$ cat src/rtl/alu_pkg.sv
// ============================================================================
// alu_pkg : shared opcodes, error codes and scheduler state encoding
// Rev 1.0
// ============================================================================
`default_nettype none

package alu_pkg;

  localparam int W_DEF = 6;

  localparam logic [1:0] OP_ADD = 2'b00;
  localparam logic [1:0] OP_SUB = 2'b01;
  localparam logic [1:0] OP_MUL = 2'b10;
  localparam logic [1:0] OP_DIV = 2'b11;

  localparam logic [1:0] ERR_OK   = 2'b00;
  localparam logic [1:0] ERR_DIV0 = 2'b01;
  localparam logic [1:0] ERR_TMO  = 2'b10;

  typedef enum logic [1:0] {
    ST_IDLE     = 2'd0,
    ST_ISSUE    = 2'd1,
    ST_WAIT_DIV = 2'd2,
    ST_HOLD     = 2'd3
  } state_e;

endpackage

`default_nettype wire

$ cat src/rtl/div_watchdog.sv
// ============================================================================
// div_watchdog : clear/enable cycle counter, flags the LIMIT-th enabled cycle
// Rev 1.0
// ============================================================================
`default_nettype none

module div_watchdog #(
  parameter int LIMIT = 15
) (
  input  logic clk,
  input  logic n_rst,
  input  logic clr_i,
  input  logic en_i,
  output logic expired_o
);

  localparam int            CW   = $clog2(LIMIT + 1);
  localparam logic [CW-1:0] LAST = CW'(LIMIT - 1);

  logic [CW-1:0] cnt_q;

  // High during the LIMIT-th enabled cycle so the owner can act on that edge.
  assign expired_o = en_i && (cnt_q == LAST);

  always_ff @(posedge clk or negedge n_rst) begin
    if (!n_rst) begin
      cnt_q <= '0;
    end else if (clr_i) begin
      cnt_q <= '0;
    end else if (en_i && !expired_o) begin
      cnt_q <= cnt_q + CW'(1);
    end
  end

endmodule

`default_nettype wire

$ cat src/rtl/alu_sequencer.sv
// ============================================================================
// alu_sequencer : schedules add/sub/mul locally and div on the shared divider
// Rev 1.0
// ============================================================================
`default_nettype none

module alu_sequencer
  import alu_pkg::*;
#(
  parameter int DIV_TIMEOUT = 15,
  parameter int W           = W_DEF
) (
  input  logic           clk,
  input  logic           n_rst,
  input  logic           op_valid,
  output logic           op_ready,
  input  logic [1:0]     op_code,
  input  logic [W-1:0]   op_a,
  input  logic [W-1:0]   op_b,
  output logic           div_start,
  output logic [W-1:0]   div_m,
  output logic [W-1:0]   div_q,
  input  logic           div_done,
  input  logic [2*W-1:0] div_result,
  output logic           res_valid,
  input  logic           res_ready,
  output logic [2*W-1:0] res_data,
  output logic [1:0]     res_err,
  output logic           busy
);

  state_e         state_q;
  logic           op_ready_q, div_start_q, res_valid_q, busy_q;
  logic [W-1:0]   div_m_q, div_q_q;
  logic [2*W-1:0] res_data_q;
  logic [1:0]     res_err_q;
  logic [2*W-1:0] a_ext, b_ext, arith_d;
  logic           accept, wd_expired;

  assign accept = (state_q == ST_IDLE) && op_valid && op_ready_q;

  // Zero-extended operands make sub wrap into a sign-extended 2W result.
  always_comb begin
    a_ext   = {{W{1'b0}}, op_a};
    b_ext   = {{W{1'b0}}, op_b};
    arith_d = '0;
    case (op_code)
      OP_ADD:  arith_d = a_ext + b_ext;
      OP_SUB:  arith_d = a_ext - b_ext;
      OP_MUL:  arith_d = a_ext * b_ext;
      default: arith_d = '0;
    endcase
  end

  div_watchdog #(
    .LIMIT(DIV_TIMEOUT)
  ) u_watchdog (
    .clk      (clk),
    .n_rst    (n_rst),
    .clr_i    (state_q == ST_ISSUE),
    .en_i     (state_q == ST_WAIT_DIV),
    .expired_o(wd_expired)
  );

  always_ff @(posedge clk or negedge n_rst) begin
    if (!n_rst) begin
      state_q     <= ST_IDLE;
      op_ready_q  <= 1'b0;
      div_start_q <= 1'b0;
      div_m_q     <= '0;
      div_q_q     <= '0;
      res_valid_q <= 1'b0;
      res_data_q  <= '0;
      res_err_q   <= ERR_OK;
      busy_q      <= 1'b0;
    end else begin
      case (state_q)
        ST_IDLE: begin
          if (accept) begin
            op_ready_q <= 1'b0;
            busy_q     <= 1'b1;
            if (op_code != OP_DIV) begin
              res_data_q  <= arith_d;
              res_err_q   <= ERR_OK;
              res_valid_q <= 1'b1;
              state_q     <= ST_HOLD;
            end else if (op_b == '0) begin
              res_data_q  <= '0;
              res_err_q   <= ERR_DIV0;
              res_valid_q <= 1'b1;
              state_q     <= ST_HOLD;
            end else begin
              div_m_q     <= op_b;
              div_q_q     <= op_a;
              div_start_q <= 1'b1;
              state_q     <= ST_ISSUE;
            end
          end else begin
            op_ready_q <= 1'b1;
          end
        end
        ST_ISSUE: begin
          div_start_q <= 1'b0;
          state_q     <= ST_WAIT_DIV;
        end
        ST_WAIT_DIV: begin
          // A done pulse on the timeout cycle still delivers the real result.
          if (div_done) begin
            res_data_q  <= div_result;
            res_err_q   <= ERR_OK;
            res_valid_q <= 1'b1;
            state_q     <= ST_HOLD;
          end else if (wd_expired) begin
            res_data_q  <= '0;
            res_err_q   <= ERR_TMO;
            res_valid_q <= 1'b1;
            state_q     <= ST_HOLD;
          end
        end
        ST_HOLD: begin
          if (res_ready) begin
            res_valid_q <= 1'b0;
            busy_q      <= 1'b0;
            op_ready_q  <= 1'b1;
            state_q     <= ST_IDLE;
          end
        end
        default: state_q <= ST_IDLE;
      endcase
    end
  end

  assign op_ready  = op_ready_q;
  assign div_start = div_start_q;
  assign div_m     = div_m_q;
  assign div_q     = div_q_q;
  assign res_valid = res_valid_q;
  assign res_data  = res_data_q;
  assign res_err   = res_err_q;
  assign busy      = busy_q;

endmodule

`default_nettype wire

$ cat config.mk
export PLATFORM = asap7
export DESIGN_NAME = alu_sequencer
export DESIGN_NICKNAME = d
export VERILOG_FILES = /design/src/rtl/alu_pkg.sv /design/src/rtl/div_watchdog.sv /design/src/rtl/alu_sequencer.sv
export SDC_FILE = /design/constraint.sdc
export NUM_CORES = 1
export LEC_CHECK = 0
export BUFFER_PORTS_ARGS = -buffer_cell BUFx4_ASAP7_75t_R
export CAP_MARGIN = 30
export CORE_UTILIZATION = 63
export CORNER = BC
export DETAILED_ROUTE_END_ITERATION = 8
export PLACE_DENSITY = 0.88
export SYNTH_ARGS = -nofsm -noshare
export SYNTH_HDL_FRONTEND = slang
export SYNTH_SLANG_ARGS = --single-unit
$ cat constraint.sdc
# times in ps, capacitances in fF
create_clock -name clk -period 1120 [get_ports clk]
set_input_delay 224 -clock clk [delete_from_list [all_inputs] [get_ports clk]]
set_output_delay 224 -clock clk [all_outputs]
set_load 5 [all_outputs]
# After elaboration in Yosys (flattened, before gate mapping)
# Cells that the tools add are included.
[word_totals] reg_bits=36 inputBits=31 out_inout_bits=30 word_cells=87
[op_classes] addsub=3 multipliers=1 eq_ne=13 muxes=38 bitwise=2 reduce_logical=20
[op_table] operator="12-bit 2-to-1 mux" count=5
[op_table] operator="12-bit case mux with 3 select lines" count=1
[op_table] operator="12-bit case mux with 2 select lines" count=1
[op_table] operator="2-bit 2-to-1 mux" count=11
[op_table] operator="6-bit by 6-bit multiplier with 12-bit output" count=1
[op_table] operator="1-bit 2-to-1 mux" count=12
[op_table] operator="4-bit AND reduction" count=3
[op_table] operator="2-bit inequality test, second input constant" count=5
[op_table] operator="4-bit 2-to-1 mux" count=2
[op_table] operator="2-bit case mux with 4 select lines" count=1
[op_table] operator="2-bit nonzero test" count=4
[op_table] operator="6-bit by 6-bit adder with 7-bit output" count=1
[op_table] operator="6-bit by 6-bit subtractor with 7-bit output" count=1
[op_table] operator="2-bit == test, second input constant" count=3
[op_table] operator="6-bit zero test" count=1
[op_table] operator="1-bit case mux with 2 select lines" count=3
[op_table] operator="3-bit AND reduction" count=2
[op_table] operator="5-bit AND reduction" count=1
[op_table] operator="4-bit by 1-bit adder with 4-bit output, second input constant" count=1
[op_table] operator="2-bit by 1-bit == test with 1-bit output, second input constant" count=2
[op_table] operator="4-bit == test, second input constant" count=1
[op_table] operator="1-bit logical AND" count=4
[op_table] operator="2-bit zero test" count=2
[op_table] operator="2-bit case mux with 2 select lines" count=1
[op_table] operator="7 further kinds" count=8

# Longest topological paths before layout
[logic_depth] ltp_word=6 ltp_mapped=16 mapped_depth_nobuf=15

# Modules after synthesis
# Synthesis repeated with hierarchy kept, for this count alone.
[unflattened] cells_unflattened=403 hier_area_um2=49.791
[modules_own_cells] module="alu_sequencer" n_inst=1 cells_each=377 area_each_um2=46.466 seq_area_each_um2=12.131
[modules_own_cells] module="div_watchdog" n_inst=1 cells_each=26 area_each_um2=3.324 seq_area_each_um2=1.516

# Worst setup path after synthesis
# Ideal clock, no wire load.
[synth_path] path_type="input-to-reg" start="input port op_a[4]" end="register res_data_q[10], in the netlist res_data[10]" setup_ps=14.6 arrival_ps=553.7 required_time_ps=1105.4 slack_ps=551.7 path_stages=13 path_buffers=1 path_cell_list="BUFx2 -> NAND2x1 -> FAx1 -> XOR2x2 -> FAx1 -> FAx1 -> FAx1 -> MAJx2 -> OAI21x1 -> MAJx2 -> AO22x1 -> XNOR2x2 -> AO21x2"
[synth_via] elab_chain_cells=5 word_cells_on_any_way=6 cone_classes="add/sub (1); mul (1); mux (4)"
[synth_lines] item="from (decl)" line="alu_sequencer.sv:18" source="input logic [W-1:0] op_a,"
[synth_lines] item="6-bit by 6-bit multiplier with 12-bit output or 6-bit by 6-bit subtractor with 7-bit output (tied branches)" line="alu_sequencer.sv:50, alu_sequencer.sv:49"
[synth_lines] item="12-bit case mux with 3 select lines (*)" line="alu_sequencer.sv:47" source="case (op_code)"
[synth_lines] item="12-bit 2-to-1 mux (*)" line="alu_sequencer.sv:82" source="if (op_code != OP_DIV) begin"
[synth_lines] item="12-bit 2-to-1 mux (*)" line="alu_sequencer.sv:79" source="if (accept) begin"
[synth_lines] item="12-bit case mux with 2 select lines (*)" line="alu_sequencer.sv:77" source="case (state_q)"
[synth_lines] item="to (signal assigned)" line="alu_sequencer.sv:83" source="res_data_q <= arith_d;"
[synth_lines] item="to (signal assigned)" line="alu_sequencer.sv:109" source="res_data_q <= div_result;"
[synth_lines] item="to (decl)" line="alu_sequencer.sv:35" source="logic [2*W-1:0] res_data_q;"
# Every way passes the cells marked *; elsewhere a longest branch is shown, timed or not. The select of a mux whose other input is x is not followed.
# A chain may end at the register's enable or synchronous reset.

# Worst setup path in the final report
[layout_path] start="input port op_b[4]" end="register res_data_q[10], in the netlist res_data[10]"
[layout_via] elab_chain_cells=5 word_cells_on_any_way=9 cone_classes="add/sub (1); mul (1); eq/ne (1); mux (4); reduce/logical (2)"
[layout_lines] item="from (decl)" line="alu_sequencer.sv:19" source="input logic [W-1:0] op_b,"
[layout_lines] item="6-bit by 6-bit multiplier with 12-bit output or 6-bit by 6-bit subtractor with 7-bit output (tied branches)" line="alu_sequencer.sv:50, alu_sequencer.sv:49"
[layout_lines] item="12-bit case mux with 3 select lines" line="alu_sequencer.sv:47"
[layout_lines] item="12-bit 2-to-1 mux" line="alu_sequencer.sv:82"
[layout_lines] item="12-bit 2-to-1 mux" line="alu_sequencer.sv:79"
[layout_lines] item="12-bit case mux with 2 select lines" line="alu_sequencer.sv:77"
# Parallel ways exist; a longest one is shown, timed or not. The select of a mux whose other input is x is not followed.

==> summary.md <==
| Metric | Value |
|---|---|
| Worst-skew pair later-pin latency | 40 ps |
| Final instance area | 59.2 sq um |
| Async S/R FF share, synth | 100% |
| Worst-Margin Slew | 164 ps |
| Leakage | 0.0353 uW |
| Pin count of the biggest net entering global routing | 37 |
| Kind of critical path | input pin to register |
| Drt drc | 0 |
| Setup-failing EPs final | 0 |
| Setup Buffers After CTS | 0 |
| N_diodes | 0 |
| PD cells | 6620 mW/mm^2 |
| Number of synthesized register bits | 36 |
| Final Wtd Congestion | 0.570 |
| Total length of routed wires | 987 um |
| Placed instance count | 554 |
| Total congestion overflow | 0 |
| Synth unique cells | 39 |
| Fraction of layout cells with a size suffix above 1 | 36.9% |
| Hold-fix buffers, CTS | 0 |
| Fin cells | 562 |
| Commonest cells after routing, fill and taps aside | INVx1, BUFx4, AND2x2 |
| Clock Sinks | 36 |
| TritonCTS buffer count | 5 |
| CTS tree | done |
| Final Hold Fails | 0 |
| Status | finished, final reports clean |
| Vias per cell | 6.79 |
| Mapped Area | 51.4 sq um |
| Post-synth top flop | DFFASRHQNx1 |
| Most common cell after layout, fill and taps aside | INVx1 |
| Data required, critical path | 1148 ps |
| R2r worst-path depth | 6 |
| Post-Synthesis Cells | 416 |
| Pre-CTS setup slack | 520 ps |
| Worst setup EP type | register |
| H-tree level count | 2 |
| Clock skew | 3.84 ps |
| IO Count | 61 |
| DP Area | 58.6 sq um |
| Final setup TNS | 0 ps |
| Slew Limit Fails | 0 |
| Max-cap violations | 0 |
| Post_cts resized | 0 |
| Multi-input gate area | 31.9 sq um |
| Worst-path clk slew | 28 ps |
| Initial Util | 64.3% |
| Final worst setup slack | 560 ps |
| Final ANT Viol Nets | 0 |
| Sequential share of the synthesized area | 26.6% |
| First-pass GRT wire length | 1.61 mm |
| Final HPWL DP | 788 um |
| Sequential Area | 13.6 sq um |
| FP Rows | 33 |
| Drt wl/cell | 1.76 um |
| Slew margin rel. | 48.7% |
| Total number of vias | 3816 |
| Fin crit period | 560 ps |
| GRT Total Usage | 10.0% |
| Die W | 11.0 um |
| Crit path arrival time | 588 ps |
| Synthesis Warnings | 1 |
| Core area | 79.9 sq um |
| CTS max path bufs | 2 |
| CP max FO | 11 |
| Max rail drop VDD | 0.00169 V |
| IO buf count | 60 |
| Root Driver | BUFx2 |
| Hold depth | 1 |
| Period Utilization, post-route | 50.0% |
| Hold Crit Class | register to register |
| Number of global-route vias before repair | 3544 |
| Fin nets | 551 |
| Syn_area_per_cell | 0.123 sq um |
| Layout area overhead | 15.2% |
| Detailed Route Iter0 Violations | 154 |
| Crit path launch type | input pin |
| Fmax | 1790 MHz |
| FILL cells | 437 |
| RSZ-0062 raised after global routing | false |
| Drt first pass iters | 2 |
| Die area | 122 sq um |
| Die height | 11.0 um |
==> area by class of cell <==
type,count,area share [%]
inverters,76,5.67
repair buffers,60,10.3
flip-flops and latches,36,23.1
clock inverters,3,0.443
well taps,66,3.25
multi-input cells,280,54.0
tie cells,36,2.66
clock buffers,5,0.616
==> registers in the layout (all words and copies together), names as in the netlist <==
signal and cells:
res_data 12, div_start 1, res_valid 1, res_err 2, u_watchdog.cnt_q 4, state_q 2
busy 1, div_m 6, div_q 6, op_ready 1
==> Yosys cell counts (all sizes together) (4+ instances only) <==
library cell	count	area share, %
OAI21	8	1.8
OA211	5	1.1
XOR2	6	1.9
OR2	4	0.68
DFFASRHQN	36	27
BUF	23	4.6
AO32	6	1.4
AO221	4	1.1
AND2	45	7.7
OR3	10	1.7
MAJ	8	2.0
OA21	15	3.0
XNOR2	19	6.0
AND3	14	2.4
AO21	45	7.9
AND4	6	1.2
NOR2	15	2.6
AO22	6	1.5
NAND2	26	4.4
FA	25	9.9
INV	76	6.5
==> worst max-delay path: stages <==
cell,delay (ps)
BUFx4,22
AND2x2,24
FAx1,31
INVx1,13
FAx1,29
INVx1,12
FAx1,71
INVx1,20
FAx1,25
MAJx2,26
OAI21x1,13
MAJx2,21
AO22x1,16
XNOR2x2,21
AO21x2,14
==> per-stage QoR <==
stage / util, % / hold slack [ps] / power (uW)
global route: 74.1 / 39.3 / 404
CTS: 74.1 / 38.9 / 392
global placement: 73.3 / 38.2 / 363
finish: 74.1 / 38.6 / 392
floorplan: - / 36.9 / 315
detailed placement: 73.3 / 38.6 / 366
==> path summary, 6_finish.rpt <==
| kind | start | end | slack [ps] |
|---|---|---|---|
| max | op_b[4] | res_data[10]$_DFFE_PN0P_ | 560 |
| min | res_err[0]$_DFFE_PN0P_ | res_err[0]$_DFFE_PN0P_ | 39 |
| max reg2reg | state_q[0]$_DFFE_PN0P_ | div_q[5]$_DFFE_PN0P_ | 815 |
| min reg2reg | res_err[0]$_DFFE_PN0P_ | res_err[0]$_DFFE_PN0P_ | 39 |
| max in group asynchronous | n_rst | div_m[0]$_DFFE_PN0P_ | 911 |
| min in group asynchronous | n_rst | u_watchdog.cnt_q[1]$_DFFE_PN0P_ | 189 |
==> routing by layer <==
layer | vias up | wire [um] | part of all wire [%] | track usage [%]
M7 | - | 0 | 0 | 0
M6 | 0 | 0 | 0 | 0
M5 | 0 | 29 | 2.9 | 2.46
M4 | 31 | 110 | 11 | 1.84
M3 | 275 | 506 | 51 | 20.9
M2 | 2108 | 341 | 35 | 23.6
M1 | 1402 | - | - | -
==> cells by family after synthesis <==
| family | count (synthesis) | synth area share [%] |
|---|---|---|
| other | 1 | 0.0852 |
| xor gates and xnor gates | 25 | 7.84 |
| and+or+nand+nor | 125 | 22.3 |
| adders and majority gates | 33 | 12.0 |
| DFF | 36 | 26.6 |
| buffers and inverters | 99 | 11.2 |
| AOI/OAI and AO/OA | 97 | 20.1 |
==> report_power, final <==
part | internal (uW) | leakage (uW) | switching [uW]
logic | 130 | 0.0307 | 129
registers | 82.9 | 0.00417 | 22.3
clock network | 7.99 | 0.000413 | 19.2
Power figures use the tool's default switching activity.
